===== config.mk =====
export PLATFORM = ihp-sg13g2
export DESIGN_NAME = ad9866_spi_seq
export DESIGN_NICKNAME = d
export VERILOG_FILES = /design/src/rtl/ad9866_pkg.sv /design/src/rtl/ad9866_init_rom.sv /design/src/rtl/ad9866_spi_seq.sv
export SDC_FILE = /design/constraint.sdc
export NUM_CORES = 1
export LEC_CHECK = 0
export BUFFER_PORTS_ARGS = -buffer_cell sg13g2_buf_2
export CAP_MARGIN = 5
export CORE_UTILIZATION = 60
export DETAILED_ROUTE_END_ITERATION = 12
export PLACE_DENSITY = 0.83
export SYNTH_ARGS = -nofsm -noshare
export SYNTH_HDL_FRONTEND = slang
export SYNTH_SLANG_ARGS = --single-unit

===== constraint.sdc =====
create_clock -name clk -period 2.7 [get_ports clk]
set_clock_uncertainty 0.05 [all_clocks]
set_input_delay 0.135 -clock clk [delete_from_list [all_inputs] [get_ports clk]]
set_output_delay 0.135 -clock clk [all_outputs]
set_load 0.02 [all_outputs]

===== src/rtl/ad9866_pkg.sv =====
// Shared definitions for the AD9866 serial-port sequencer: frame layout,
// default gain register address, sequencer state encoding and a frame helper.
package ad9866_pkg;

    localparam int FRAME_W  = 16;
    localparam int RW_BIT   = 15;
    localparam int ADDR_MSB = 14;
    localparam int ADDR_LSB = 8;
    localparam int DATA_MSB = 7;

    localparam logic [6:0] GAIN_ADDR_DEFAULT = 7'h09;

    // Frame phases: 0 = setup, 1..32 = alternating sclk low/high halves, 33 = hold
    localparam logic [5:0] PHASE_LAST = 6'd33;

    typedef enum logic [2:0] {
        ST_RST_HOLD,
        ST_RST_WAIT,
        ST_INIT,
        ST_IDLE,
        ST_SHIFT,
        ST_GAP
    } state_t;

    // Pack {rw, addr, data} into an MSB-first serial frame word
    function automatic logic [FRAME_W-1:0] make_frame(input logic rw,
                                                      input logic [6:0] addr,
                                                      input logic [7:0] data);
        logic [FRAME_W-1:0] w;
        w = '0;
        w[RW_BIT]            = rw;
        w[ADDR_MSB:ADDR_LSB] = addr;
        w[DATA_MSB:0]        = data;
        return w;
    endfunction

endpackage


===== src/rtl/ad9866_init_rom.sv =====
// Power-up register table for the AD9866, streamed after the hardware reset.
// Entries at or beyond INIT_LEN read back as zero.
module ad9866_init_rom import ad9866_pkg::*; #(
    parameter int INIT_LEN = 8
) (
    input  logic [4:0]         idx,
    output logic [FRAME_W-1:0] word
);

    // Index to table word; all entries are register writes
    always_comb begin
        word = '0;
        if (int'(idx) < INIT_LEN) begin
            case (idx)
                5'd0:    word = make_frame(1'b0, 7'h00, 8'h80);
                5'd1:    word = make_frame(1'b0, 7'h01, 8'h40);
                5'd2:    word = make_frame(1'b0, 7'h02, 8'h81);
                5'd3:    word = make_frame(1'b0, 7'h03, 8'h00);
                5'd4:    word = make_frame(1'b0, 7'h04, 8'h05);
                5'd5:    word = make_frame(1'b0, 7'h07, 8'h20);
                5'd6:    word = make_frame(1'b0, 7'h08, 8'h21);
                5'd7:    word = make_frame(1'b0, 7'h0E, 8'h81);
                default: word = '0;
            endcase
        end
    end

endmodule


===== src/rtl/ad9866_spi_seq.sv =====
// AD9866 serial control port sequencer: hardware reset pulse, init table
// playback, then arbitration between host register accesses and RX gain updates.
module ad9866_spi_seq import ad9866_pkg::*; #(
    parameter int         SPI_DIV    = 4,
    parameter int         RST_CYCLES = 64,
    parameter int         RST_WAIT   = 256,
    parameter int         INIT_LEN   = 8,
    parameter logic [6:0] GAIN_ADDR  = GAIN_ADDR_DEFAULT
) (
    input  logic       clk,
    input  logic       rst,
    input  logic       host_valid,
    output logic       host_ready,
    input  logic       host_rw,
    input  logic [6:0] host_addr,
    input  logic [7:0] host_wdata,
    output logic       rd_valid,
    output logic [7:0] rd_data,
    input  logic       gain_valid,
    input  logic [5:0] gain,
    output logic       init_done,
    output logic       busy,
    output logic       ad9866_rst_n,
    output logic       ad9866_sen_n,
    output logic       ad9866_sclk,
    output logic       ad9866_sdio,
    input  logic       ad9866_sdo
);

    localparam logic [15:0] DIV_LAST  = 16'(SPI_DIV - 1);
    localparam logic [15:0] HOLD_LAST = 16'(RST_CYCLES - 1);
    // One cycle of the wait is spent in INIT dispatching the first word
    localparam logic [15:0] WAIT_LAST = 16'(RST_WAIT - 2);

    state_t             state_reg, state_next;
    logic [15:0]        cnt_reg, cnt_next;
    logic [5:0]         phase_reg, phase_next;
    logic [FRAME_W-1:0] frame_reg, frame_next;
    logic               is_read_reg, is_read_next;
    logic [5:0]         init_idx_reg, init_idx_next;
    logic               init_done_reg, init_done_next;
    logic               last_host_reg, last_host_next;
    logic               gain_pend_reg, gain_pend_next;
    logic [5:0]         gain_val_reg, gain_val_next;
    logic [7:0]         rx_reg, rx_next;
    logic [7:0]         rd_data_reg, rd_data_next;
    logic               rd_valid_reg, rd_valid_next;
    logic               rst_n_reg, rst_n_next;
    logic               sen_n_reg, sen_n_next;
    logic               sclk_reg, sclk_next;
    logic               sdio_reg, sdio_next;

    logic [FRAME_W-1:0] rom_word;
    logic               gain_first;
    logic               host_fire;
    logic               start_gain;
    logic [3:0]         bit_idx;

    ad9866_init_rom #(.INIT_LEN(INIT_LEN)) u_rom (
        .idx  (init_idx_reg[4:0]),
        .word (rom_word)
    );

    // Arbitration: a pending gain goes first when the host is idle or just had a frame
    always_comb begin
        gain_first = gain_pend_reg && (last_host_reg || !host_valid);
        host_ready = (state_reg == ST_IDLE) && init_done_reg && !gain_first;
        host_fire  = host_valid && host_ready;
    end

    // Next-state, datapath and pin decode; pins are registered from next values
    always_comb begin
        state_next     = state_reg;
        cnt_next       = cnt_reg;
        phase_next     = phase_reg;
        frame_next     = frame_reg;
        is_read_next   = is_read_reg;
        init_idx_next  = init_idx_reg;
        init_done_next = init_done_reg;
        last_host_next = last_host_reg;
        gain_pend_next = gain_pend_reg;
        gain_val_next  = gain_val_reg;
        rx_next        = rx_reg;
        rd_data_next   = rd_data_reg;
        rd_valid_next  = 1'b0;
        start_gain     = 1'b0;

        case (state_reg)
            ST_RST_HOLD: begin
                if (cnt_reg == HOLD_LAST) begin
                    state_next = ST_RST_WAIT;
                    cnt_next   = '0;
                end else begin
                    cnt_next = cnt_reg + 16'd1;
                end
            end
            ST_RST_WAIT: begin
                if (cnt_reg == WAIT_LAST) begin
                    state_next = ST_INIT;
                    cnt_next   = '0;
                end else begin
                    cnt_next = cnt_reg + 16'd1;
                end
            end
            ST_INIT: begin
                if (init_idx_reg == 6'(INIT_LEN)) begin
                    state_next     = ST_IDLE;
                    init_done_next = 1'b1;
                end else begin
                    frame_next    = rom_word;
                    is_read_next  = 1'b0;
                    init_idx_next = init_idx_reg + 6'd1;
                    state_next    = ST_SHIFT;
                    cnt_next      = '0;
                    phase_next    = '0;
                end
            end
            ST_IDLE: begin
                if (host_fire) begin
                    frame_next     = make_frame(host_rw, host_addr, host_rw ? 8'h00 : host_wdata);
                    is_read_next   = host_rw;
                    last_host_next = 1'b1;
                    state_next     = ST_SHIFT;
                    cnt_next       = '0;
                    phase_next     = '0;
                end else if (gain_pend_reg) begin
                    frame_next     = make_frame(1'b0, GAIN_ADDR, {2'b01, gain_val_reg});
                    is_read_next   = 1'b0;
                    last_host_next = 1'b0;
                    start_gain     = 1'b1;
                    state_next     = ST_SHIFT;
                    cnt_next       = '0;
                    phase_next     = '0;
                end
            end
            ST_SHIFT: begin
                // sdo is taken in the first clk of each sclk-high phase
                if (cnt_reg == '0 && !phase_reg[0] && phase_reg >= 6'd2) begin
                    rx_next = {rx_reg[6:0], ad9866_sdo};
                end
                if (cnt_reg == DIV_LAST) begin
                    cnt_next = '0;
                    if (phase_reg == PHASE_LAST) begin
                        state_next = ST_GAP;
                        phase_next = '0;
                        if (is_read_reg) begin
                            rd_valid_next = 1'b1;
                            rd_data_next  = rx_reg;
                        end
                    end else begin
                        phase_next = phase_reg + 6'd1;
                    end
                end else begin
                    cnt_next = cnt_reg + 16'd1;
                end
            end
            ST_GAP: begin
                if (cnt_reg == DIV_LAST) begin
                    cnt_next   = '0;
                    state_next = init_done_reg ? ST_IDLE : ST_INIT;
                end else begin
                    cnt_next = cnt_reg + 16'd1;
                end
            end
            default: state_next = ST_RST_HOLD;
        endcase

        // Gain updates coalesce; a new strobe wins over the clear on frame start
        if (gain_valid) begin
            gain_pend_next = 1'b1;
            gain_val_next  = gain;
        end else if (start_gain) begin
            gain_pend_next = 1'b0;
        end

        bit_idx    = 4'((phase_next - 6'd1) >> 1);
        rst_n_next = (state_next != ST_RST_HOLD);
        sen_n_next = (state_next != ST_SHIFT);
        sclk_next  = (state_next == ST_SHIFT) && (phase_next >= 6'd2) &&
                     (phase_next <= 6'd32) && !phase_next[0];
        sdio_next  = 1'b0;
        if (state_next == ST_SHIFT) begin
            if (phase_next == PHASE_LAST) begin
                sdio_next = sdio_reg;
            end else if (phase_next != 6'd0) begin
                sdio_next = (is_read_next && bit_idx[3]) ? 1'b0 : frame_next[4'd15 - bit_idx];
            end
        end
    end

    // State and pin registers with asynchronous reset to the safe pin levels
    always_ff @(posedge clk or posedge rst) begin
        if (rst) begin
            state_reg     <= ST_RST_HOLD;
            cnt_reg       <= '0;
            phase_reg     <= '0;
            frame_reg     <= '0;
            is_read_reg   <= 1'b0;
            init_idx_reg  <= '0;
            init_done_reg <= 1'b0;
            last_host_reg <= 1'b0;
            gain_pend_reg <= 1'b0;
            gain_val_reg  <= '0;
            rx_reg        <= '0;
            rd_data_reg   <= '0;
            rd_valid_reg  <= 1'b0;
            rst_n_reg     <= 1'b0;
            sen_n_reg     <= 1'b1;
            sclk_reg      <= 1'b0;
            sdio_reg      <= 1'b0;
        end else begin
            state_reg     <= state_next;
            cnt_reg       <= cnt_next;
            phase_reg     <= phase_next;
            frame_reg     <= frame_next;
            is_read_reg   <= is_read_next;
            init_idx_reg  <= init_idx_next;
            init_done_reg <= init_done_next;
            last_host_reg <= last_host_next;
            gain_pend_reg <= gain_pend_next;
            gain_val_reg  <= gain_val_next;
            rx_reg        <= rx_next;
            rd_data_reg   <= rd_data_next;
            rd_valid_reg  <= rd_valid_next;
            rst_n_reg     <= rst_n_next;
            sen_n_reg     <= sen_n_next;
            sclk_reg      <= sclk_next;
            sdio_reg      <= sdio_next;
        end
    end

    assign init_done    = init_done_reg;
    assign busy         = (state_reg != ST_IDLE) | gain_pend_reg;
    assign rd_valid     = rd_valid_reg;
    assign rd_data      = rd_data_reg;
    assign ad9866_rst_n = rst_n_reg;
    assign ad9866_sen_n = sen_n_reg;
    assign ad9866_sclk  = sclk_reg;
    assign ad9866_sdio  = sdio_reg;

endmodule


Word-level counts from Yosys, hierarchy flattened
Memory sizes are Yosys's and may differ from the RTL's.
Index checks and enable logic that the tools add are counted.
Storage, ports and cells
  word-level logic and storage cells: 128
  bits in registers: 78
  bits in read-only memories: 72
  output and inout bits: 16
  memories: 1
Memory list
  (name not given): depth 8, bits a word 9, rd ports 1, clocked after Yosys merged registers in 0, write ports 0, line ad9866_init_rom.sv:14  | case (idx)
Cells by class
  equality and inequality tests: 17
  add/subtract/negate cells: 5
  reductions and logical operators: 30
  magnitude comparators: 5
  bitwise operators: 2
  mux-type cells: 51
Operator list (number)
  $mux 16: 11
  $pmux 16 s5: 1
  $pmux 16 s2: 1
  $mux 6: 5
  $mux 3: 8
  $mux 1: 20
  $pmux 3 s6: 1
  $pmux 6 s3: 1
  $add 16x1->16 const B: 1
  $eq 16x2->1 const B: 1
  $eq 16x6->1 const B: 1
  $eq 16x8->1 const B: 1
  $logic_not 16->1: 1
  $add 6x1->6 const B: 2
  $eq 6x6->1 const B: 2
  $ge 6x2->1 const B: 2
  $logic_and 1x1->1: 10
  $eq 3x3->1 const B: 3
  $mux 8: 1
  $reduce_and 2->1: 4
  $eq 3x2->1 const B: 2
  $eq 6x4->1 const B: 1
  $le 6x6->1 const B: 1
  $ne 3x3->1 const B: 2
  22 further kinds: 27

Longest topological paths before layout
Gate-level depths: netlist (run 1).
  depth after elaboration: 16
  gate-level depth with buffers: 14
  gate-level depth less buffers: 10

Cells and area by module
A second synthesis (run 1) with hierarchy kept.
Second synthesis, totals
  cell total of the unflattened synthesis: 503
  area total of the unflattened synthesis: 8292.9 sq um
Modules (own cells, without submodules)
  ad9866_spi_seq: cells an instance 475, area an instance 8038.9 sq um, instances 1
  ad9866_init_rom: cells an instance 28, area an instance 254.0 sq um, instances 1

Worst setup path after synthesis (run 1)
OpenSTA, ideal clock, no wires.
  kind: reg2reg
  start: register cnt_reg[4]
  end: register sdio_reg, in the netlist ad9866_sdio
  cell stages (with the launch flop): 13
  clock period less this slack: 1.781 ns
  buffers on the path: 2
  path slack: 0.919 ns
  arrival time: 1.611 ns
  data required time: 2.530 ns
  path through: dfrbpq_1 nor4_2 and4_1 buf_4 a21o_1 nand4_1 buf_1 mux2_1 nand3_1 nand3b_1 nand3_1 a22oi_1 nand2b_1
On the way
  cells in the longest elaborated chain, start to end: 11
RTL lines
  start: declaration: line ad9866_spi_seq.sv:36  | logic [15:0] cnt_reg, cnt_next;
  start signal: assignment: line ad9866_spi_seq.sv:213  | cnt_reg <= cnt_next;
  $eq 16x2->1: line ad9866_spi_seq.sv:141, ad9866_spi_seq.sv:158
  $mux 6: line ad9866_spi_seq.sv:141  | if (cnt_reg == DIV_LAST) begin
  $pmux 6 s3: line ad9866_spi_seq.sv:88  | case (state_reg)
  $sub 5x1->5: line ad9866_spi_seq.sv:176  | bit_idx = 4'((phase_next - 6'd1) >> 1);
  $sub 4x4->4: line ad9866_spi_seq.sv:186  | sdio_next = (is_read_next && bit_idx[3]) ? 1'b0 : frame_next[4'd15 - bit_idx];
  $bmux 1 s4: line ad9866_spi_seq.sv:186
  $mux 1 (not written as such): line ad9866_spi_seq.sv:186
  $mux 1: line ad9866_spi_seq.sv:186
  $mux 1: line ad9866_spi_seq.sv:185  | end else if (phase_next != 6'd0) begin
  $mux 1: line ad9866_spi_seq.sv:183  | if (phase_next == PHASE_LAST) begin
  $mux 1: line ad9866_spi_seq.sv:182  | if (state_next == ST_SHIFT) begin
  end signal: assignment: line ad9866_spi_seq.sv:228  | sdio_reg <= sdio_next;
  end: declaration: line ad9866_spi_seq.sv:51  | logic sdio_reg, sdio_next;
Parallel ways exist; a longest one is shown, timed or not. The select of a mux whose other input is x is not followed.
A chain may end at the register's enable or synchronous reset.

Final worst setup path (run 1)
  start: register state_reg[2]
  end: register sdio_reg, in the netlist ad9866_sdio
RTL lines
  start: declaration: line ad9866_spi_seq.sv:35  | state_t state_reg, state_next;
  start signal: assignment: line ad9866_spi_seq.sv:212  | state_reg <= state_next;
  $eq 3x2->1: line ad9866_spi_seq.sv:67, ad9866_spi_seq.sv:88
  $logic_and 1x1->1 (2 in a row): line ad9866_spi_seq.sv:67  | host_ready = (state_reg == ST_IDLE) && init_done_reg && !gain_first;
  $logic_and 1x1->1: line ad9866_spi_seq.sv:68  | host_fire = host_valid && host_ready;
  $mux 16: line ad9866_spi_seq.sv:119  | if (host_fire) begin
  $pmux 16 s2 (*): line ad9866_spi_seq.sv:88
  via frame_next[9]: line ad9866_spi_seq.sv:38  | logic [FRAME_W-1:0] frame_reg, frame_next;
  $bmux 1 s4 (*): line ad9866_spi_seq.sv:186
  $mux 1 (not written as such) (*): line ad9866_spi_seq.sv:186
  $mux 1 (*): line ad9866_spi_seq.sv:186
  $mux 1 (*): line ad9866_spi_seq.sv:185
  $mux 1 (*): line ad9866_spi_seq.sv:183
  $mux 1 (*): line ad9866_spi_seq.sv:182
The timed path passes the listed nets; every way through them passes the cells marked *. The select of a mux whose other input is x is not followed.

==> metrics.md, run 1 <==
| Metric | Value |
|---|---|
| Synth Flop Type | `dfrbpq_1` |
| Port Buffers | `42` |
| Syn. warnings | `1` |
| Initial drt markers | `between 200 and 300` |
| Grt total ovfl | `0` |
| Layout cell share with drive strength beyond 1 | `12.8%` |
| DR WL Metal3 | `6.02 mm` |
| Vias in the first global route | `around 3800` |
| WP data arrival | `2.45 ns` |
| Most common cell in the netlist | `dfrbpq_1` |
| Cell area power density | `265 nW/um^2` |
| Flops & latches, synth | `between 70 and 80` |
| Avg Inst Size Synth | `16.6 sq um` |
| Leak pwr | `318 nW` |
| CP max stage delay | `around 0.51 ns` |
| Worst Reg2Reg Path Length in Cells | `12` |
| Filler cells | `578` |
| Via count | `approximately 3700` |
| Io pins | `43` |
| Post-CTS Setup Bufs | `0` |
| Seq pwr share | `between 60% and 70%` |
| Max-fanout violation count | `1` |
| Sw frac | `between 10 and 15%` |
| Fin crit period | `~2.3 ns` |
| GPL Wtd Cong | `0.532` |
| Slew HR | `77.4%` |
| Psw | `326 uW` |
| Die X | `150 um` |
| Int Power | `2.03 mW` |
| Starting Density | `between 60% and 70%` |
| Sequential fraction of the synthesis area | `a little under half` |
| GRT Total Usage | `9.13%` |
| Area contributors post-synth | `dfrbpq_1 (48%), mux2_1 (6.6%), nand3_1 (3.6%)` |
| Startpoint Class | `register` |
| Fin nets | `580` |
| Crit path max fanout | `8` |
| Final setup TNS | `0 ns` |
| Cell Rows | `30` |
| Distinct cells, synth | `34` |
| Routed vias/inst | `approximately 6.8` |
| Area growth from synthesis to layout | `11.6%` |
| CTS tree | `built` |
| Failing checks | `fanout limit` |
| CP delay by family, top | `simple AND/OR/NAND/NOR gates` |
| Hold Fails Final Rpt | `0` |
| Ant. Diodes | `0` |
| Inst Count DP | `roughly 520` |
| Post-synth net total | `508` |
| CTS H-Tree Depth | `4` |
| Finished Layout Cells | `553` |
| Synth Instances | `481` |
| Die Footprint | `about 23000 sq um` |
| Largest net degree at the start of global routing | `17` |
| DRT Pass-1 Iters | `4` |
| Util after Layout | `68.4%` |
| Number of cells on the critical path | `12` |
| Number of buffers created by CTS | `17` |
| Critical path class | `register to register` |
| Worst-path cell chain | `buf_2, nand2b_1, nor4_1, buf_1, a22oi_1, o21ai_1, nor2_1, a221oi_1, or3_1, nand4_1, a22oi_1, nand2b_1` |
| DP Area | `8220 sq um` |
| Post-synth top cells | `dfrbpq_1 (78), nor2_1 (39), nand3_1 (32)` |
| Core Region | `roughly 13000 sq um` |
| Initial antenna violation count | `0` |
| TAP cells | `0` |
| Metal4 WL | `690 um` |
| Slowest CP cell | `nor4_1` |
| Final WL | `14.4 mm` |
| Logic pwr share | `2.4%` |
| First-pass GRT wire length | `~24 mm` |
| Fmax | `438 MHz` |
| Hold Crit Depth | `3` |
| Max VDD drop | `3.34 mV` |
| MaxCap Viol Count | `0` |
| CTS Buffer Depth | `2` |
| CTS Sinks | `78` |
| Post-route ant nets | `0` |
| DRC | `0` |
| CP endpoint kind | `register` |
| Clock Power Share | `31.6%` |
| Root Driver | `buf_4` |
| Synth top area share | `47.9%` |
| Post-route cell area | `between 8000 and 9000 sq um` |
| Wirelength per Cell | `26.1 um` |
| Buf/Inv on CP | `2` |
| Worst slew pin tran | `0.568 ns` |
| Status | `finished, violations left` |
| Final setup viols | `0` |
| Metal2 WL | `7.72 mm` |
| Clock Latency Late Sink | `approximately 0.33 ns` |
| HPWL Detailed | `10.6 mm` |
| Clk slew on worst S/H paths | `0.03 ns` |
| Dominant cell type by area after synthesis | `dfrbpq_1` |
| WP data required | `2.86 ns` |
| Hold crit path type | `primary input to register` |
| Max Slew Vio Count | `0` |
| Die height | `150 um` |
| Final period util | `a little over four fifths` |
| Setup repair after global routing missed its margin | `false` |
| Post-synthesis cell area | `7970 sq um` |
==> worst reg2reg max path: cells and delay by family (launching register included) <==
| kind | cells | stage delay, ns |
|---|---|---|
| buffers and inverters | 2 | 0.36 |
| AO/OA/AOI/OAI | 4 | 0.38 |
| AND/OR/NAND/NOR | 6 | 1.14 |
| flip-flops | 1 | 0.24 |
==> logic make-up after synthesis <==
kind of cell           share of synthesized area, %
multiplexers                                   6.60
XOR/XNOR                                       4.55
AO/OA/AOI/OAI                                  11.0
buffers and inverters                          6.03
AND/OR/NAND/NOR                                23.9
flip-flops                                     47.9
==> path summary, 6_finish.rpt <==
kind,startpoint,end,slack (ns)
worst max-delay path,state_reg[2],ad9866_sdio,0.42
worst min-delay path,host_wdata[7],frame_reg[7],0.02
worst max register to register,state_reg[2],ad9866_sdio,0.42
worst min register to register,init_idx_reg[3],init_idx_reg[3],0.25
max in group asynchronous,rst,cnt_reg[1],1.75
min in group asynchronous,rst,frame_reg[13],0.10
==> per-stage QoR <==
step	setup slack, ns	hold WS, ns	power [mW]
floorplan	0.919	0.206	1.59
global placement	0.556	0.242	1.61
detailed placement	0.473	0.250	1.61
CTS	0.458	0.0135	2.37
global route	0.211	0.0194	2.42
finish	0.418	0.0237	2.36
==> layer usage <==
layer	track usage (%)	vias to the layer above	share of wire, %
Metal1	-	1886	-
Metal2	24.4	1732	53
Metal3	13.2	127	42
Metal4	0.184	0	4.8
Metal5	0	-	0
==> repair_timing <==
| action | 4_1_cts | 5_1_grt |
|---|---|---|
| gates resized for setup | 0 | 0 |
| hold buffers | 17 | 0 |
| endpoints found under the hold margin | 18 | 0 |
==> power groups by stage <==
stage          Clock [mW]  Sequential, mW  Combinational (mW)
2_1_floorplan           0            1.57              0.0196
3_3_place_gp            0            1.57              0.0395
3_5_place_dp            0            1.57              0.0411
4_1_cts             0.757            1.55              0.0560
5_1_grt             0.808            1.55              0.0613
6_report            0.745            1.55              0.0572
==> cell type report <==
cell class / instances / area (sq um) / share of cell area, %
inverters: 26 / 142 / 1.59
repair buffers: 87 / 864 / 9.70
clock buffers: 17 / 392 / 4.40
clock inverters: 2 / 10.9 / 0.122
flip-flops and latches: 78 / 3820 / 42.9
multi-input cells: 343 / 3670 / 41.2
==> layout by cell type (no fill, tap or decap), types with 7 or more instances in the layout <==
| master | instances |
|---|---|
| dfrbpq_1 | 78 |
| buf_2 | 43 |
| nor2_1 | 39 |
| nand3_1 | 32 |
| o21ai_1 | 31 |
| nand2_1 | 30 |
| mux2_1 | 29 |
| inv_1 | 28 |
| buf_1 | 27 |
| nand4_1 | 18 |
| a21oi_1 | 17 |
| and2_1 | 17 |
| dlygate4sd3_1 | 17 |
| nand2b_1 | 16 |
| buf_8 | 16 |
| xnor2_1 | 15 |
| a22oi_1 | 13 |
| nor3_1 | 12 |
| xor2_1 | 10 |
| a21o_1 | 10 |
| a221oi_1 | 9 |
| or2_1 | 7 |
| nor2b_1 | 7 |
(Power assumes the default switching activity.)
==> inputs of run 2 (changes only) <==
--- a/config.mk
+++ b/config.mk
@@ -7,9 +7,9 @@
 export LEC_CHECK = 0
 export BUFFER_PORTS_ARGS = -buffer_cell sg13g2_buf_2
 export CAP_MARGIN = 5
-export CORE_UTILIZATION = 60
+export CORE_UTILIZATION = 54
 export DETAILED_ROUTE_END_ITERATION = 12
-export PLACE_DENSITY = 0.83
+export PLACE_DENSITY = 0.78
 export SYNTH_ARGS = -nofsm -noshare
 export SYNTH_HDL_FRONTEND = slang
 export SYNTH_SLANG_ARGS = --single-unit
==> constraint.sdc (replaced) <==
create_clock -name clk -period 1.9 [get_ports clk]
set_clock_uncertainty 0.05 [all_clocks]
set_input_delay 0.095 -clock clk [delete_from_list [all_inputs] [get_ports clk]]
set_output_delay 0.095 -clock clk [all_outputs]
set_load 0.02 [all_outputs]
==> run 2 against run 1 <==
Against the previous run:
- the flow finishes with violations (fanout limit, setup timing)
- sequential cell count unchanged
- critical path type unchanged
- combinational power grew 87%
- final cell count grew 14%
- design area grew 8.0%
==> metrics.md, run 2 (synthesized netlist as in run 1, its figures left out) <==
| Metric | Value |
|---|---|
| DRC | `0 (unchanged)` |
| TAP cells | `0 (unchanged)` |
| CP endpoint kind | `register` |
| Post-route ant nets | `0 (unchanged)` |
| Final setup TNS | `-0.0370 ns (-0.0370 ns)` |
| Critical path class | `register to register` |
| Initial antenna violation count | `0 (unchanged)` |
| Max VDD drop | `5.25 mV (+58%)` |
| Max Slew Vio Count | `0 (unchanged)` |
| First-pass GRT wire length | `25.7 mm (+8.9%)` |
| Ant. Diodes | `0 (unchanged)` |
| Io pins | `43 (unchanged)` |
| Fmax | `516 MHz (+18%)` |
| Initial drt markers | `319 (+10%)` |
| Via count | `4096 (+9.4%)` |
| CTS Sinks | `78 (unchanged)` |
| Fin crit period | `1.94 ns (-0.345 ns)` |
| DRT Pass-1 Iters | `4 (unchanged)` |
| Die Footprint | `24500 sq um (+8.5%)` |
| Leak pwr | `350 nW (+10%)` |
| MaxCap Viol Count | `0 (unchanged)` |
| Die X | `157 um (+4.1%)` |
| CTS tree | `built` |
| Clk slew on worst S/H paths | `0.03 ns (about the same)` |
| Failing checks | `fanout limit, setup timing` |
| PnR worst setup slack | `-0.0370 ns (-0.455 ns)` |
| Fin nets | `655 (+13%)` |
| GRT Total Usage | `9.18% (+0.049 points)` |
| Starting Density | `56.2% (-5.0 points)` |
| CTS H-Tree Depth | `4 (unchanged)` |
| Number of buffers created by CTS | `17 (unchanged)` |
| Sw frac | `14.3% (+0.46 points)` |
| Area growth from synthesis to layout | `20.5%` |
| Hold Fails Final Rpt | `0 (unchanged)` |
| Commonest cells after routing, fill and taps aside | `buf_1 (86), dfrbpq_1 (76), buf_2 (49)` |
| Routed vias/inst | `6.52 (-3.7%)` |
| Slew HR | `85.3% (+7.9 points)` |
| HPWL Detailed | `11.3 mm (+7.0%)` |
| WP data required | `2.07 ns (-0.79 ns)` |
| Startpoint Class | `register` |
| Setup repair after global routing missed its margin | `true` |
| Die height | `157 um (+4.1%)` |
| Commonest non-fill, non-tap cell in the layout | `buf_1` |
| Core Region | `14200 sq um (+9.0%)` |
| GPL Wtd Cong | `0.517 (-2.8%)` |
| Seq pwr share | `65.2% (-0.7 points)` |
| Psw | `484 uW (+49%)` |
| Port Buffers | `42 (unchanged)` |
| Inst Count DP | `571 (+10%)` |
| WP data arrival | `2.10 ns (-0.35 ns)` |
| Grt total ovfl | `0 (unchanged)` |
| Total power | `3.39 mW (+44%)` |
| Hold crit path type | `primary input to register` |
| Final WL | `16.2 mm (+13%)` |
| Clock Power Share | `31.7% (about the same)` |
| CTS Buffer Depth | `2 (unchanged)` |
| Clock Latency Late Sink | `0.34 ns (about the same)` |
| Max-fanout violation count | `1 (unchanged)` |
| Layout cell share with drive strength beyond 1 | `14.0% (+1.2 points)` |
| Cell Rows | `31 (+3.3%)` |
| Final setup viols | `1 (+1)` |
| Root Driver | `buf_4` |
| Cell area power density | `352 nW/um^2 (+33%)` |
| Logic pwr share | `3.1% (+0.7 points)` |
| Wirelength per Cell | `25.9 um (-0.89%)` |
| Largest net degree at the start of global routing | `17 (unchanged)` |
| Worst slew pin tran | `0.369 ns (-0.199 ns)` |
| Final period util | `102% (+17 points)` |
| Finished Layout Cells | `628 (+14%)` |
| Vias in the first global route | `4061 (+8.0%)` |
| Crit path max fanout | `7 (-1)` |
| Status | `finished, violations left` |
| Int Power | `2.90 mW (+43%)` |
[run 2: through the flow]
stage	setup slack [ns]	hold WS (ns)	utilization (%)	cell area, sq um
after global placement	0.0211	0.234	60.9	8630
after global routing	-0.158	0.0376	67.8	9610
after detailed placement	-0.0788	0.236	60.9	8630
final	-0.0370	0.0617	67.8	9610
after floorplan	0.119	0.166	-	7970
after CTS	0.00688	0.0377	67.3	9540
[run 2: area by class of cell]
cell class	instances	area, sq um
clock inverter	2	10.9
sequential	78	3820
fill	657	4570
clock buffer	17	392
timing repair buffer	162	1520
inverter	26	142
multi-input combinational	343	3720
[run 2: worst max-delay path, cell delays in order, from the launching register on]
cell and delay, ns:
dfrbpq_2 0.19, nor4_2 0.24, and4_2 0.31, nand4_1 0.13, a221oi_1 0.19, buf_1 0.12, nand3b_1 0.10, xnor2_1 0.14
nor2_1 0.09, nand3_1 0.09, a22oi_1 0.08, nand2b_1 0.08
[run 2: timing repair]
item / CTS / global route
pin swaps: 4 / 15
setup endpoints to repair: 1 / 3
setup buffers: 6 / 6
endpoints found under the hold margin: 21 / 0
resized for setup: 5 / 6
hold buffers: 26 / 0
[run 2: power groups by stage]
stage               logic (mW)  clock network [mW]  registers (mW)
floorplan               0.0278                   0            2.23
global placement        0.0586                   0            2.23
detailed placement      0.0607                   0            2.23
CTS                     0.0997                1.09            2.21
global route             0.113                1.15            2.21
finish                   0.107                1.07            2.21
[run 2: worst paths after layout]
| check | start | end | slack [ns] | cells past startpoint |
|---|---|---|---|---|
| hold / removal | host_wdata[2] | frame_reg[2] | 0.06 | 4 |
| min in group asynchronous | rst | rx_reg[1] | 0.13 | 3 |
| max in group asynchronous | rst | init_idx_reg[1] | 1.31 | 4 |
| hold reg to reg | init_idx_reg[5] | init_idx_reg[5] | 0.25 | 1 |
| setup / recovery | cnt_reg[2] | ad9866_sdio | -0.04 | 11 |
| setup reg to reg | cnt_reg[2] | ad9866_sdio | -0.04 | 11 |
[run 2: routing by layer]
metal	vias to the layer above	wire [um]	global-route usage, %
Metal3	164	6390	12.9
Metal5	-	0	0
Metal1	2036	-	-
Metal4	0	961	0.187
Metal2	1896	8890	25.1
==> inputs of run 3 (changes only) <==
--- a/config.mk
+++ b/config.mk
@@ -7,9 +7,9 @@
 export LEC_CHECK = 0
 export BUFFER_PORTS_ARGS = -buffer_cell sg13g2_buf_2
 export CAP_MARGIN = 5
-export CORE_UTILIZATION = 54
+export CORE_UTILIZATION = 30
 export DETAILED_ROUTE_END_ITERATION = 12
-export PLACE_DENSITY = 0.78
+export PLACE_DENSITY = 0.48
 export SYNTH_ARGS = -nofsm -noshare
 export SYNTH_HDL_FRONTEND = slang
 export SYNTH_SLANG_ARGS = --single-unit
==> run 3 against run 2 <==
Against the previous run:
- the run still ends with fanout limit, setup timing unresolved
- critical endpoint unchanged
- worst setup slack improved by 0.029 ns
- die area grew 60%
- critical path depth grew 2
- combinational power fell by 22%
==> metrics.md, run 3 (synthesized netlist as in run 1, its figures left out) <==
| Metric | Value |
|---|---|
| Status | `finished, violations left` |
| Failing checks | `fanout limit, setup timing` |
| Final setup TNS | `-0.00818 ns (+0.0289 ns)` |
| Fin crit period | `1.91 ns (-0.0289 ns)` |
| Post-route cell area | `10100 sq um (+4.8%)` |
| Commonest non-fill, non-tap cell in the layout | `buf_1` |
| HPWL Detailed | `12.3 mm (+8.6%)` |
| Port Buffers | `42 (unchanged)` |
| CP delay by family, top | `simple AND/OR/NAND/NOR gates` |
| Leak pwr | `1040 nW (+200%)` |
| Initial drt markers | `176 (-45%)` |
| Clock Latency Late Sink | `0.29 ns (-0.05 ns)` |
| CP endpoint kind | `register` |
| Via count | `3862 (-5.7%)` |
| Number of buffers created by CTS | `17 (unchanged)` |
| Fin nets | `672 (+2.6%)` |
| Layout cell share with drive strength beyond 1 | `15.3% (+1.3 points)` |
| Startpoint Class | `register` |
| Total power | `4.08 mW (+21%)` |
| Max Slew Vio Count | `0 (unchanged)` |
| Cell area power density | `406 nW/um^2 (+15%)` |
| Core Region | `25800 sq um (+82%)` |
| Routed vias/inst | `5.99 (-8.2%)` |
| Worst slew pin tran | `0.319 ns (-0.0502 ns)` |
| Die X | `198 um (+27%)` |
| TAP cells | `0 (unchanged)` |
| CTS H-Tree Depth | `4 (unchanged)` |
| MaxCap Viol Count | `0 (unchanged)` |
| GRT Total Usage | `5.58% (-3.6 points)` |
| DP Area | `8790 sq um (+1.9%)` |
| Final setup viols | `1 (unchanged)` |
| Die Footprint | `39200 sq um (+60%)` |
| Vias in the first global route | `4101 (+0.98%)` |
| First-pass GRT wire length | `25.3 mm (-1.4%)` |
| Hold crit path type | `primary input to register` |
| Fmax | `524 MHz (+1.5%)` |
| Slowest CP cell | `nor4_2` |
| WP data arrival | `2.03 ns (-0.07 ns)` |
| Area growth from synthesis to layout | `26.3%` |
| Crit path max fanout | `4 (-3)` |
| Final period util | `100% (-1.5 points)` |
| Grt total ovfl | `0 (unchanged)` |
| DRT Pass-1 Iters | `4 (unchanged)` |
| CP most frequent cell | `nand2b_1` |
| Buf/Inv on CP | `3 (+2)` |
| Cell Rows | `42 (+35%)` |
| Starting Density | `30.9% (-25 points)` |
| Initial antenna violation count | `0 (unchanged)` |
| CTS Sinks | `78 (unchanged)` |
| Worst-path cell chain | `nor4_2, nand4_1, buf_2, buf_8, nor2_2, buf_1, nand2b_1, a221oi_1, and2_2, nand2_1, or2_1, a22oi_1, nand2b_1` |
| Ant. Diodes | `0 (unchanged)` |
| CP max stage delay | `0.21 ns (-0.10 ns)` |
| Util after Layout | `39.0% (-29 points)` |
| CTS tree | `built` |
| Slew HR | `87.3% (+2.0 points)` |
| Filler cells | `1638 (+150%)` |
| Root Driver | `buf_8` |
| Post-route ant nets | `0 (unchanged)` |
| Commonest cells after routing, fill and taps aside | `buf_1 (103), dfrbpq_1 (75), buf_2 (55)` |
| Clk slew on worst S/H paths | `0.03 ns (about the same)` |
| WP data required | `2.02 ns (-0.05 ns)` |
| Wirelength per Cell | `24.4 um (-5.8%)` |
| Die height | `198 um (+27%)` |
| Hold Fails Final Rpt | `0 (unchanged)` |
| Critical path class | `register to register` |
| Final WL | `15.7 mm (-3.3%)` |
| Max-fanout violation count | `1 (unchanged)` |
| Max VDD drop | `12.3 mV (+130%)` |
| PnR worst setup slack | `-0.00818 ns (+0.0289 ns)` |
| Io pins | `43 (unchanged)` |
| DRC | `0 (unchanged)` |
| CTS Buffer Depth | `2 (unchanged)` |
| Largest net degree at the start of global routing | `17 (unchanged)` |
| GPL Wtd Cong | `0.501 (-3.2%)` |
| Setup repair after global routing missed its margin | `true` |
[run 3: changes by cell type in the layout (fill, tap and decap cells not counted), moves of 2 or more]
cell	previous run	this run
nor3_1	12	10
dlygate4sd3_1	26	18
buf_2	49	55
buf_16	0	16
buf_1	86	103
nor3_2	0	2
buf_8	17	3
[run 3: worst reg2reg max path: cells and delay by family (launching register included)]
| family | cells | stage delay [ns] |
|---|---|---|
| AND/OR/NAND/NOR | 8 | 0.98 |
| AO/OA/AOI/OAI | 2 | 0.26 |
| buffers and inverters | 3 | 0.32 |
| flip-flops | 1 | 0.18 |
[run 3: worst paths after layout]
check	from	to	slack [ns]	cells after the start
worst max-delay path	cnt_reg[5]	ad9866_sdio	-0.008	13
worst min-delay path	host_addr[1]	frame_reg[9]	0.02	3
worst max register to register	cnt_reg[5]	ad9866_sdio	-0.008	13
worst min register to register	init_idx_reg[5]	init_idx_reg[5]	0.24	1
max in group asynchronous	rst	frame_reg[8]	1.12	4
min in group asynchronous	rst	rd_data[7]	0.13	2
[run 3: cell type report]
cell class,instances,area [sq um],share of cell area (%)
clock inverters,2,10.9,0.108
flip-flops and latches,78,3830,38.0
multi-input cells,343,3740,37.1
clock buffers,17,749,7.44
repair buffers,179,1600,15.9
inverters,26,142,1.41
[run 3: report_power, final]
part / internal (mW) / switching, mW / total, mW
clock: 1.26 / 0.529 / 1.79
sequential: 2.21 / 0.00400 / 2.21
combinational: 0.0469 / 0.0364 / 0.0834
[run 3: per-stage QoR]
step / setup slack, ns / instances / hold slack, ns
floorplan: 0.119 / 481 / 0.166
global placement: -0.0480 / 593 / 0.235
detailed placement: -0.0773 / 593 / 0.238
CTS: 0.00174 / 643 / 0.00807
global route: -0.156 / 645 / 0.00676
finish: -0.00818 / 645 / 0.0168
[run 3: timing repair]
item / 4_1_cts / 5_1_grt
hold buffers: 18 / 0
setup endpoints to repair: 1 / 2
pin swaps: 16 / 16
endpoints found under the hold margin: 19 / 0
setup buffers: 13 / 2
resized for setup: 14 / 8
[run 3: routing by layer]
layer   vias to the layer above  global-route usage [%]  wire length (um)
Metal5                        -                       0                 0
Metal4                        0                  0.0451               439
Metal3                       55                    9.38              7130
Metal2                     1738                    13.3              8130
Metal1                     2069                       -                 -
